[src/rtl/ifetch_queue.sv]
// Instruction fetch front-end: issues fixed-latency word reads, buffers {pc, instr}
// in a small FIFO for decode, and flushes/refetches on a downstream redirect.
module ifetch_queue #(
   parameter int unsigned DEPTH    = 4,
   parameter logic [31:0] RESET_PC = 32'h0000_0000,
   parameter int unsigned CNT_W    = $clog2(DEPTH + 1)
) (
   input  logic             clock,
   input  logic             rst_n,
   output logic             imem_req,
   output logic [31:0]      imem_addr,
   input  logic [31:0]      i_datain,
   input  logic             imem_rvalid,
   input  logic             redirect,
   input  logic [31:0]      redirect_pc,
   output logic             out_valid,
   input  logic             out_ready,
   output logic [31:0]      out_instr,
   output logic [31:0]      out_pc,
   output logic [CNT_W-1:0] fifo_count
);

   localparam int unsigned PTR_W = (DEPTH > 1) ? $clog2(DEPTH) : 1;
   localparam int unsigned OCC_W = CNT_W + 1;

   typedef struct packed {
      logic [31:0] pc;
      logic [31:0] instr;
   } entry_t;

   entry_t           r_mem [DEPTH];
   logic [PTR_W-1:0] r_head;
   logic [PTR_W-1:0] r_tail;
   logic [CNT_W-1:0] r_count;
   logic [31:0]      r_pc;
   logic [31:0]      r_req_pc;
   logic             r_inflight;
   logic             r_drop;

   logic             w_inflight;
   logic             w_push;
   logic             w_pop;
   logic [OCC_W-1:0] w_occ;
   logic [PTR_W-1:0] w_rd_ptr;
   logic             w_unused;

   // Issue only while buffered plus in-flight words leave room for the response.
   always_comb begin
      w_inflight = r_inflight & ~r_drop;
      w_occ      = OCC_W'(r_count) + OCC_W'(w_inflight);
      imem_req   = rst_n & ~redirect & (w_occ < OCC_W'(DEPTH));
      w_push     = imem_rvalid & ~r_drop;
      w_pop      = out_valid & out_ready;
   end

   // When empty, keep showing the most recently presented slot.
   assign out_valid  = (r_count != '0);
   assign w_rd_ptr   = out_valid ? r_head : (r_head - PTR_W'(1));
   assign out_instr  = r_mem[w_rd_ptr].instr;
   assign out_pc     = r_mem[w_rd_ptr].pc;
   assign fifo_count = r_count;
   assign imem_addr  = r_pc;
   assign w_unused   = ^redirect_pc[1:0];

   // Fetch PC, PC of the outstanding request, and response-drop tracking.
   always_ff @(posedge clock or negedge rst_n) begin
      if (!rst_n) begin
         r_pc       <= RESET_PC;
         r_req_pc   <= RESET_PC;
         r_inflight <= 1'b0;
         r_drop     <= 1'b0;
      end else begin
         r_inflight <= imem_req;
         r_drop     <= redirect;
         if (redirect) begin
            r_pc <= {redirect_pc[31:2], 2'b00};
         end else if (imem_req) begin
            r_pc     <= r_pc + 32'd4;
            r_req_pc <= r_pc;
         end
      end
   end

   // FIFO storage; a redirect flushes and overrides any push or pop in that cycle.
   always_ff @(posedge clock or negedge rst_n) begin
      if (!rst_n) begin
         r_head  <= '0;
         r_tail  <= '0;
         r_count <= '0;
         for (int i = 0; i < int'(DEPTH); i++) begin
            r_mem[i] <= '0;
         end
      end else if (redirect) begin
         r_count <= '0;
         if (r_count != '0) begin
            r_head <= r_head + PTR_W'(1);
            r_tail <= r_head + PTR_W'(1);
         end
      end else begin
         if (w_push) begin
            r_mem[r_tail].pc    <= r_req_pc;
            r_mem[r_tail].instr <= i_datain;
            r_tail              <= r_tail + PTR_W'(1);
         end
         if (w_pop) begin
            r_head <= r_head + PTR_W'(1);
         end
         if (w_push && !w_pop) begin
            r_count <= r_count + CNT_W'(1);
         end else if (w_pop && !w_push) begin
            r_count <= r_count - CNT_W'(1);
         end
      end
   end

   // The issue rule must make a push into a full FIFO impossible.
   a_no_overflow : assert property (@(posedge clock) disable iff (!rst_n)
      !(w_push && !redirect && (r_count == CNT_W'(DEPTH))));

endmodule

[config.mk]
export PLATFORM = asap7
export DESIGN_NAME = ifetch_queue
export DESIGN_NICKNAME = d
export VERILOG_FILES = /design/src/rtl/ifetch_queue.sv
export SDC_FILE = /design/constraint.sdc
export NUM_CORES = 1
export LEC_CHECK = 0
export BUFFER_PORTS_ARGS = -buffer_cell BUFx2_ASAP7_75t_R
export CORE_UTILIZATION = 60
export CORNER = TC
export CTS_CLUSTER_SIZE = 8
export DETAILED_ROUTE_END_ITERATION = 16
export PLACE_DENSITY = 0.82
export SLEW_MARGIN = 25
export SYNTH_ARGS = -nofsm -noshare
export SYNTH_HDL_FRONTEND = slang
export SYNTH_SLANG_ARGS = --single-unit
[constraint.sdc]
# times in ps, capacitances in fF
create_clock -name clock -period 420 [get_ports clock]
set_clock_uncertainty 20 [all_clocks]
set_input_delay 63 -clock clock [delete_from_list [all_inputs] [get_ports clock]]
set_output_delay 63 -clock clock [all_outputs]
set_load 5 [all_outputs]
Yosys cells after proc, flatten, opt, wreduce, memory -nomap -nowiden
Cells that the tools add are included.
Widths: inputs -> output; s select.
{"block": "totals", "regBits": 329, "in_bits": 69, "out_inout_bits": 101, "elab_cells": 70}
{"block": "classes", "addsub": 7, "magnitude_cmp": 4, "eq_ne": 1, "n_mux": 20, "bitwise_logic": 9, "n_reduce_logical": 14}
{"cell": "$bwmux 256", "count": 2}
{"cell": "$demux 64 s2", "count": 2}
{"cell": "$mux 64", "count": 3}
{"cell": "$bmux 64 s2", "count": 1}
{"cell": "$mux 32", "count": 3}
{"cell": "$add 32x3->32 const B", "count": 1}
{"cell": "$mux 2", "count": 6}
{"cell": "$mux 3", "count": 3}
{"cell": "$reduce_and 2->1", "count": 4}
{"cell": "$ge 3x3->1 const B", "count": 2}
{"cell": "$not 2->3", "count": 2}
{"cell": "$reduce_bool 2->1", "count": 3}
{"cell": "$reduce_bool 3->1", "count": 2}
{"cell": "$and 1x1->1", "count": 5}
{"cell": "$add 2x1->2 const B", "count": 2}
{"cell": "$add 3x1->4", "count": 1}
{"cell": "$lt 4x3->1 const B", "count": 1}
{"cell": "$add 3x1->3 const B", "count": 1}
{"cell": "$logic_and 1x1->1", "count": 3}
{"cell": "$lt 3x1->1 const B", "count": 1}
{"cell": "$sub 3x1->3 const B", "count": 1}
{"cell": "$logic_not 1->1", "count": 2}
{"cell": "$ne 2x1->1 const B", "count": 1}
{"cell": "$not 1->1", "count": 2}
{"cell": "$sub 2x1->2 const B", "count": 1}

Longest topological paths before layout
Gate-level depths: netlist (run 1).
{"block": "depth", "word_depth": 7, "ltp_mapped": 9, "ltp_nobuf": 6}

Least setup slack after synthesis (run 1)
Ideal clock, no wire load.
{"block": "synth_timing", "path_type": "register to output", "startpoint": "register r_count[2] (netlist: fifo_count[2])", "endpoint": "output out_instr[10]", "t_arrival_ps": 305.7, "required_time_ps": 337.0, "slack_ps": 31.3, "stages_incl_launch_ff": 10, "n_path_buf": 5, "cell_sequence": "DFFASRHQNx1 BUFx2 AND3x1 BUFx3 XNOR2x2 BUFx6f BUFx3 BUFx3 AOI21x1 AO21x1"}
{"block": "synth_between", "elab_chain_len": 6}
{"item": "start: declaration", "line_no": "34", "rtl": "logic [CNT_W-1:0] r_count;"}
{"item": "start signal: assignment", "line_no": "109", "rtl": "r_count <= r_count + CNT_W'(1);"}
{"item": "start signal: assignment", "line_no": "111", "rtl": "r_count <= r_count - CNT_W'(1);"}
{"item": "$reduce_bool 3->1", "line_no": "57", "rtl": "assign out_valid = (r_count != '0);"}
{"item": "$mux 2", "line_no": "58", "rtl": "assign w_rd_ptr = out_valid ? r_head : (r_head - PTR_W'(1));"}
{"item": "$not 2->3 (implied by the code)", "line_no": "59", "rtl": "assign out_instr = r_mem[w_rd_ptr].instr;"}
{"item": "$bmux 64 s2", "line_no": "59"}
{"item": "$mux 64 (2 in series)"}
{"item": "end: declaration", "line_no": "18", "rtl": "output logic [31:0] out_instr,"}
Every way passes these cells. The select of a mux whose other input is x is not followed.

Worst setup path after layout (run 1)
{"block": "layout_timing", "startpoint": "register r_count[1] (netlist: fifo_count[1])", "endpoint": "output out_instr[27]"}
Same word-level chain as after synthesis.

==> results.md, run 1 <==
* Setup WS post-layout at -65.33 ps
* Fillers at around 1800
* Drt first pass iters at 6
* GRT Resource Usage Total at 0.1412
* Max Cap Viol at 0
* Crit. End Element: output pin
* Area Overhead vs Synth at 24.45%
* Slew Limit Fails at 0
* R2r endpoint: imem_addr[21]$_DFFE_PN0P_
* Reg power frac at 0.308
* Crit share post-route at 1.156
* M3 usage at 0.2987
* Top post-synthesis cells by area: DFFASRHQNx1 (51%), AO21x1 (8.1%), AOI21x1 (7.6%)
* Post-detail-place hpwl at 3230 µm
* Status: complete, but fails checks
* Most frequent cells after synthesis: DFFASRHQNx1 (317), AO21x1 (219), AND2x2 (161), AOI21x1 (153), NAND2x1 (129)
* Core area at ~400 µm²
* Worst hold path startpoint: out_ready
* WHS at ~9 ps
* Pwr Density at 18810 mW/mm²
* Max Freq at 2060 MHz
* Die X at around 22 µm
* CP arrival at approximately 400 ps
* Congestion Overflow GR at 0
* Largest net degree at the start of global routing at between 100 and 150
* M4 Usage GRT at 0.03686
* Failing checks: negative setup slack
* Post-DR wirelength/cell at around 2.3 µm
* Worst r2r path cells at 8
* Worst reg2reg startpoint: fifo_count[2]$_DFFE_PN0P_
* Slew Limit Headroom at 0.2905
* I/O pin count at 170
* Port buffer count at approximately 160
* Diode count at 0
* Logic pwr share at 0.571
* Reg clk slew, reported paths at 14 ps
* Lkg Pwr at 210.7 nW
* Vias in the first global route at 16721
* DIE AREA at roughly 480 µm²
* Power Total at about 5.5 mW
* Dpl cells at roughly 2100
* Seq/Total Area, Yosys at 0.5090
* Total negative slack at -3465 ps
* Placed instance area at around 260 µm²
* Cell internal pwr at approximately 3.3 mW
* Post-Syn Instances at approximately 1600
* FF-to-FF setup slack at between 30 and 40 ps
* Vias per cell at ~7.4
* M2 Usage GRT at 0.3303
* Post-Layout Cell Count at roughly 2400
* Clock Power Share at 0.121
* Core Rows at between 70 and 80
* Worst vdd ir at 8.433 mV
* Share of the synthesized area in the top cell type at 0.5090
* Seq cells post-synth at 317
* Worst Path Max Fanout at 25
* Hold Vio Cnt, Final at 0
* Sw power at 2.202 mW
* Post-route cell area at around 290 µm²
* CP Class: reg -> out
* # setup viols final at a little over 60
* GRT busiest layer: M2
* Final Net Count at ~2400
* Clock buffer count from CTS at 45
* Total wire length at ~5600 µm
* Post-place setup slack at 15.91 ps
* Initial detailed-routing violation count at 479
* DRC violations left at 0
* Routability Congestion at roughly 0.55
* Yosys warning total at 1
* H-tree depth at 2
* Max clock buf depth at 3
* Sink Count at ~320
* WP data required at about 340 ps
* Tmin final at 485.3 ps
* Synth cell types at 38
* Sw Share at 0.3984
* Worst Hold End: fifo_count[2]$_DFFE_PN0P_
* Most frequent cell after synthesis: DFFASRHQNx1
* Synth Flop Type: DFFASRHQNx1
* Height of the die at between 20 and 25 µm
* TritonCTS clock tree: done
* Root Driver: BUFx4
* Worst skew pair latency at 102 ps
* Syn_area_per_cell at around 0.15 µm²
* Critical Path Start Type: register
* Vias at between 15000 and 20000
* Util after Layout at 0.7542
* Worst hold path depth at 5
* Ys async rst share at 1.000
* Share of cells above drive strength 1 at 0.3604
* Largest area contributor in the synthesized netlist: DFFASRHQNx1
* First-pass GRT wire length at 8797 µm
* Initial Util at 0.6061
* Slew @ Worst Pin at approximately 230 ps
* Unrepaired setup endpoints after global routing: yes
* Worst min path class: in -> reg
* Post-synthesis cell area at roughly 240 µm²
* Post-route ant nets at 0
final cells by class:
cell class / count / area (µm²) / share of cell area
Sequential cell: 317 / 120.2 / 0.4090
Timing Repair Buffer: 451 / 39.38 / 0.1340
Clock buffer: 48 / 8.063 / 0.02744
Timing Repair inverter: 1 / 0.08748 / 0.0002977
Tap cell: 146 / 4.257 / 0.01449
Tie cell: 321 / 14.04 / 0.04779
Multi-Input combinational cell: 1037 / 102.5 / 0.3489
Inverter: 113 / 5.234 / 0.01781
Clock inverter: 1 / 0.07290 / 0.0002481
cells by family (layout without fill, tap and decap cells):
kind of cell / after synthesis / in the layout / share of synthesized area
other cells: 2 / 321 / 0.0003705
compound gates: 539 / 539 / 0.2382
flops: 317 / 317 / 0.5090
simple gates: 486 / 486 / 0.1847
buf+inv: 234 / 614 / 0.06095
xor+xnor: 10 / 12 / 0.006793
cells in the final DEF (no fill, tap or decap), types with 63 or more instances in the layout:
cell / count
OA211x2: 63
OA21x2: 64
BUFx2: 309
TIEHIx1: 317
BUFx3: 99
NOR2x1: 107
NAND2x1: 121
INVx1: 111
AO21x1: 219
AOI21x1: 153
DFFASRHQNx1: 317
AND2x2: 160
worst max path at each step:
stage,start,depth (start not counted),to
after floorplan,fifo_count[2]$_DFFE_PN0P_,9,out_instr[10]
after global placement,fifo_count[2]$_DFFE_PN0P_,7,out_instr[0]
after detailed placement,fifo_count[2]$_DFFE_PN0P_,7,out_instr[0]
after CTS,fifo_count[2]$_DFFE_PN0P_,8,out_instr[27]
after global routing,fifo_count[1]$_DFFE_PN0P_,8,out_instr[29]
final,fifo_count[1]$_DFFE_PN0P_,8,out_instr[27]
what timing repair did:
item                       in CTS  in global routing
setup endpoints to repair      63                 63
gates cloned                   18                  0
setup buffers                  17                  1
resized for setup             115                 10
hold endpoints to repair      207                  5
pin swaps                      18                 13
hold buffers                  206                  4
state kept, by name, summed over array words and instances, names as in the netlist:
name,cells
r_mem,248
imem_addr,30
r_req_pc,30
fifo_count,3
r_head,2
r_tail,2
r_drop,1
r_inflight,1
power groups by stage:
stage	combinational, mW	sequential, mW	clock [mW]
6_report	3.15	1.70	0.671
5_1_grt	3.27	1.72	0.703
4_1_cts	3.14	1.69	0.672
3_5_place_dp	2.67	1.71	0
3_3_place_gp	2.65	1.70	0
2_1_floorplan	2.13	1.67	0
layer usage:
metal	up-vias	part of all wire	wire length, µm
M1	6402	-	-
M2	9784	0.31	1740
M3	1634	0.51	2832
M4	180	0.15	853
M5	0	0.026	142
M6	0	0	0
M7	-	0	0
critical path: stages, from the launching register on:
cell         delay, ps
DFFASRHQNx1         63
AND3x4              38
XNOR2x2             40
BUFx12f             26
BUFx12f             25
NAND2x1             11
OA211x2             36
AO21x1              24
BUFx3               24
No activity file was read; power rests on OpenSTA's default activity.
==> run 2, diff against run 1 <==
--- a/config.mk
+++ b/config.mk
@@ -6,11 +6,11 @@
 export NUM_CORES = 1
 export LEC_CHECK = 0
 export BUFFER_PORTS_ARGS = -buffer_cell BUFx2_ASAP7_75t_R
-export CORE_UTILIZATION = 60
+export CORE_UTILIZATION = 65
 export CORNER = TC
 export CTS_CLUSTER_SIZE = 8
 export DETAILED_ROUTE_END_ITERATION = 16
-export PLACE_DENSITY = 0.82
+export PLACE_DENSITY = 0.88
 export SLEW_MARGIN = 25
 export SYNTH_ARGS = -nofsm -noshare
 export SYNTH_HDL_FRONTEND = slang
==> constraint.sdc (replaced) <==
# times in ps, capacitances in fF
create_clock -name clock -period 580 [get_ports clock]
set_clock_uncertainty 20 [all_clocks]
set_input_delay 87 -clock clock [delete_from_list [all_inputs] [get_ports clock]]
set_output_delay 87 -clock clock [all_outputs]
set_load 5 [all_outputs]
==> results.md, run 2 (synthesized netlist as in run 1, its figures left out) <==
* Vias at around 17000
* Slew Limit Fails at 0
* Congestion Overflow GR at 0
* Height of the die at between 20 and 25 µm
* Worst r2r path cells at 7
* Post-DR wirelength/cell at between 2 and 2.5 µm
* Worst vdd ir at 4.436 mV
* R2r endpoint: imem_addr[21]$_DFFE_PN0P_
* Clock buffer count from CTS at 45
* Post-route cell area at around 270 µm²
* Placed instance area at around 260 µm²
* Worst reg2reg startpoint: fifo_count[1]$_DFFE_PN0P_
* Initial detailed-routing violation count at ~500
* Max reg flops at roughly 250
* Status: completed
* Area Overhead vs Synth at 15.91%
* Lkg Pwr at 185.5 nW
* WP data required at ~470 ps
* GRT Resource Usage Total at 0.1378
* Final Net Count at roughly 2200
* DRC violations left at 0
* Worst Path Max Fanout at 54
* DIE AREA at 443.4 µm²
* Reg clk slew, reported paths at 15 ps
* Diode count at 0
* Port buffer count at 163
* Worst skew pair latency at 100 ps
* Max Freq at between 1500 and 2000 MHz
* Largest net degree at the start of global routing at 126
* CP Class: reg -> out
* Total wire length at approximately 5000 µm
* Routability Congestion at 0.5663
* Crit share post-route at 0.9814
* Critical Path Start Type: register
* FF-to-FF setup slack at about 160 ps
* Core area at approximately 360 µm²
* Hold Vio Cnt, Final at 0
* Unrepaired setup endpoints after global routing: no
* Largest register by flop count: r_mem
* Share of cells above drive strength 1 at 0.2982
* Util after Layout at 0.7617
* Core Rows at 70
* First-pass GRT wire length at 7958 µm
* Post-detail-place hpwl at 3161 µm
* Worst Hold End: imem_addr[8]$_DFFE_PN0P_
* Root Driver: BUFx4
* Pwr Density at 13250 mW/mm²
* Max Cap Viol at 0
* Worst hold path startpoint: redirect_pc[8]
* Vias in the first global route at 15495
* I/O pin count at 170
* Sink Count at between 300 and 400
* Tmin final at around 570 ps
* Die X at 21.06 µm
* Drt first pass iters at 6
* Worst min path class: in -> reg
* Initial Util at 0.6572
* TritonCTS clock tree: done
* Max clock buf depth at 3
* Most frequent cells in the layout: DFFASRHQNx1 (317), TIEHIx1 (317), BUFx2 (224)
* Slew @ Worst Pin at ~270 ps
* Slew Limit Headroom at 0.1482
* Total negative slack at 0 ps
* H-tree depth at 2
* Crit. End Element: output pin
* Post-route ant nets at 0
* Vias per cell at 7.560
* Worst hold path depth at 3
* CP arrival at around 460 ps
* # setup viols final at 0
-- run 2: worst max path at each step --
stage,start,slack (ps),cells past startpoint,endpoint
2_1_floorplan,fifo_count[2]$_DFFE_PN0P_,167,9,out_instr[10]
5_1_grt,fifo_count[2]$_DFFE_PN0P_,3,7,out_instr[1]
4_1_cts,fifo_count[1]$_DFFE_PN0P_,6,7,out_pc[2]
3_5_place_dp,fifo_count[0]$_DFFE_PN0P_,96,8,out_pc[31]
3_3_place_gp,fifo_count[0]$_DFFE_PN0P_,105,8,out_pc[31]
6_report,fifo_count[2]$_DFFE_PN0P_,11,7,out_instr[17]
-- run 2: area by class of cell --
| cell class | count | area, µm² |
|---|---|---|
| clock buffers | 48 | 8.063 |
| clock inverters | 1 | 0.07290 |
| fillers | 1621 | 85.60 |
| inverters | 113 | 4.986 |
| multi-input cells | 1036 | 101.6 |
| flip-flops and latches | 317 | 120.2 |
| well taps | 140 | 4.082 |
| tie cells | 321 | 14.04 |
| repair buffers | 263 | 20.62 |
-- run 2: critical path, stage by stage (launching register included) --
cell         delay (ps)
DFFASRHQNx1          61
AND3x1               31
BUFx3                30
XNOR2x2              53
BUFx6f               38
OA211x2              59
AO21x1               25
BUFx2                28
-- run 2: what timing repair did --
action | in CTS | in global routing
gates resized for setup | 1 | 0
setup endpoints to repair | 34 | 43
pin swaps | 0 | 3
hold buffers | 53 | 9
hold endpoints to repair | 158 | 9
setup buffers | 2 | 4
cloned | 1 | 0
-- run 2: power breakdown --
| part | internal, mW | switching, mW |
|---|---|---|
| Sequential | 1.02 | 0.203 |
| Clock | 0.266 | 0.215 |
| Combinational | 0.846 | 1.07 |
| Total | 2.14 | 1.49 |
-- run 2: layer usage --
metal | share of wire | wire [µm] | vias to the layer above | GRT usage
M1 | - | - | 6021 | -
M2 | 0.30 | 1518 | 9260 | 0.3302
M3 | 0.51 | 2544 | 1499 | 0.2843
M4 | 0.16 | 811 | 146 | 0.03882
M5 | 0.026 | 129 | 0 | 0.02572
M6 | 0 | 0 | 0 | 0
M7 | 0 | 0 | - | 0
-- run 2: stage by stage --
stage / cells / hold slack [ps] / setup WS (ps) / total power [mW]
global placement: 2121 / 36.98 / 104.8 / 3.107
finish: 2239 / 7.528 / 10.79 / 3.627
detailed placement: 2121 / 37.58 / 96.31 / 3.137
global route: 2239 / 1.007 / 3.381 / 3.744
CTS: 2226 / 0.07729 / 5.610 / 3.624
floorplan: 1907 / 35.28 / 167.3 / 2.751
==> run 3, diff against run 2 <==
--- a/config.mk
+++ b/config.mk
@@ -5,6 +5,7 @@
 export SDC_FILE = /design/constraint.sdc
 export NUM_CORES = 1
 export LEC_CHECK = 0
+export ABC_AREA = 1
 export BUFFER_PORTS_ARGS = -buffer_cell BUFx2_ASAP7_75t_R
 export CORE_UTILIZATION = 65
 export CORNER = TC
==> results.md, run 3 <==
* Post-DR wirelength/cell at just over 2 µm
* Initial Util at 0.6615
* DRC violations left at 0
* WL M3 at approximately 2400 µm
* Status: completed
* Sink Count at 317
* Vias in the first global route at between 15000 and 20000
* Congestion Overflow GR at 0
* Crit path cell chain: INVx2 -> NOR2x1 -> NOR2x1 -> NOR2x2 -> INVx11 -> BUFx12f -> AOI21x1 -> OAI21x1 -> OAI21x1 -> BUFx2
* Reg clk slew, reported paths at roughly 14 ps
* Pwr Density at around 16000 mW/mm²
* Core Rows at just over 70
* Synth Flop Type: DFFASRHQNx1
* Largest net degree at the start of global routing at ~140
* Drt first pass iters at 4
* Worst vdd ir at 5.507 mV
* Crit share post-route at 0.9660
* H-tree depth at 2
* WP data required at roughly 470 ps
* GRT Resource Usage Total at 0.1253
* Crit. End Element: output pin
* Post-place setup slack at just over 100 ps
* I/O pin count at 170
* CP max stage delay at just under 80 ps
* Height of the die at 21.48 µm
* Root Driver: BUFx4
* Fillers at around 1800
* Port buffer count at around 160
* Vias per cell at a little over 7
* Dpl cells at ~2200
* Critical Path Slowest Stage Cell: DFFASRHQNx1
* Synth cell types at 39
* Post-Layout Cell Count at ~2400
* Share of cells above drive strength 1 at 0.1955
* Most frequent cells after synthesis: AO21x1 (352), DFFASRHQNx1 (317), NOR2x1 (316), OAI21x1 (156), INVx1 (141)
* Initial detailed-routing violation count at roughly 380
* Top post-synthesis cells by area: DFFASRHQNx1 (49%), AO21x1 (12%), NOR2x1 (11%)
* # setup viols final at 0
* Routability Congestion at 0.5412
* Slew Limit Headroom at 0.2680
* Most common cell after layout, fill and taps aside: AO21x1
* Largest register by flop count: r_mem
* Area Overhead vs Synth at 15.17%
* DIE AREA at approximately 460 µm²
* CP arrival at 453 ps
* Share of the synthesized area in the top cell type at 0.4874
* Yosys warning total at 1
* M4 routed WL at 691 µm
* Slew @ Worst Pin at 234.2 ps
* Most frequent cell after synthesis: AO21x1
* Max Freq at around 1800 MHz
* Setup WS post-layout at around 20 ps
* Post-Syn Instances at approximately 1700
* Syn_area_per_cell at 0.1457 µm²
* Max clock buf depth at 3
* Most frequent cells in the layout: AO21x1 (352), DFFASRHQNx1 (317), TIEHIx1 (317)
* Power Total at around 4.6 mW
* Post-route cell area at 283.9 µm²
* M2 WL at between 1500 and 2000 µm
* Max reg flops at between 200 and 250
* Lkg Pwr at approximately 170 nW
* Worst Path Max Fanout at 52
* TritonCTS clock tree: done
* Hold Vio Cnt, Final at 0
* Largest area contributor in the synthesized netlist: DFFASRHQNx1
* Seq/Total Area, Yosys at 0.4874
* Post-detail-place hpwl at ~3000 µm
* Util after Layout at 0.7619
* Post-route ant nets at 0
* Die X at between 20 and 25 µm
* Tmin final at roughly 560 ps
* Max Cap Viol at 0
* Diode count at 0
* Core area at 372.7 µm²
* Critical Path Start Type: register
* Vias at about 17000
* Post-synthesis cell area at 246.5 µm²
* First-pass GRT wire length at slightly below 8000 µm
* Slew Limit Fails at 0
* Final Net Count at ~2300
* Worst skew pair latency at between 90 and 100 ps
* Placed instance area at between 200 and 300 µm²
* CP Class: reg -> out
* Seq cells post-synth at roughly 320
* Worst min path class: in -> reg
* Ys async rst share at 1.000
* Total wire length at 4757 µm
* Clock buffer count from CTS at 45
==> run 3: changes by cell type in the layout (fill, tap and decap cells not counted), moves of 30 or more <==
cell     previous run  this run
NOR2x1            107       316
OAI21x1             9       156
AO21x1            219       352
AND2x2            161        72
AOI21x1           153        73
NAND2x1           129        56
OA211x2            63         0
OA21x2             64         8
INVx1             111       141
==> run 3: worst paths after layout <==
check	start	to	slack, ps	cells past startpoint
worst min register to register	r_req_pc[26]$_DFFE_PN0P_	r_req_pc[26]$_DFFE_PN0P_	43	1
worst min-delay path	redirect_pc[24]	imem_addr[24]$_DFFE_PN0P_	5	5
worst max-delay path	fifo_count[1]$_DFFE_PN0P_	out_instr[17]	20	10
min in group asynchronous	rst_n	imem_addr[5]$_DFFE_PN0P_	10	3
worst max register to register	fifo_count[0]$_DFFE_PN0P_	imem_addr[2]$_DFFE_PN0P_	185	8
max in group asynchronous	rst_n	r_mem[197]$_DFFE_PN0P_	434	5
==> run 3: what timing repair did <==
| action | in CTS | in global routing |
|---|---|---|
| hold buffers | 58 | 16 |
| gates resized for setup | 0 | 12 |
| gates cloned | 0 | 1 |
| setup buffers | 1 | 2 |
| endpoints found under the hold margin | 199 | 16 |
| setup endpoints to repair | 12 | 46 |
==> run 3: final cells by class <==
cell class	instances	area (µm²)	area share
well taps	142	4.141	0.01458
inverters	147	6.707	0.02362
repair buffers	269	22.51	0.07929
flip-flops and latches	317	120.2	0.4232
multi-input cells	1110	108.2	0.3811
clock inverters	1	0.07290	0.0002568
clock buffers	50	8.077	0.02845
tie cells	321	14.04	0.04945
==> run 3: layer usage <==
metal  GRT usage  up-vias  part of all wire
M5       0.02118        0             0.021
M2        0.2942     9119              0.33
M4       0.03721      125              0.15
M7             0        -                 0
M3        0.2627     1244              0.51
M1             -     6194                 -
M6             0        0                 0
==> run 3: cells by family (layout without fill, tap and decap cells) <==
logic type,after synthesis,after routing,share of synthesized area
buffers and inverters,263,467,0.07327
flip-flops,317,317,0.4874
XOR/XNOR,13,13,0.008457
AND/OR/NAND/NOR,485,485,0.1799
AO/OA/AOI/OAI,612,612,0.2506
other,2,321,0.0003548
==> run 3: metrics by stage <==
stage	hold slack (ps)	setup TNS, ps
after detailed placement	42.29	0
after global placement	42.43	0
final	5.386	0
after CTS	0.1236	0
after global routing	-0.1301	-71.75
after floorplan	36.33	0
==> run 3: power breakdown <==
| part | switching [mW] | internal (mW) | leakage (nW) | total [mW] |
|---|---|---|---|---|
| combinational | 1.69 | 1.12 | 105 | 2.80 |
| clock | 0.215 | 0.264 | 10.9 | 0.479 |
| sequential | 0.236 | 1.07 | 55.2 | 1.31 |
| total | 2.14 | 2.45 | 172 | 4.59 |
==> run 3: worst max-delay path: cells and delay by family, from the launching register on <==
kind            cells  cell delay (ps)
buf+inv             4              123
flops               1               79
simple gates        3               72
compound gates      3               46
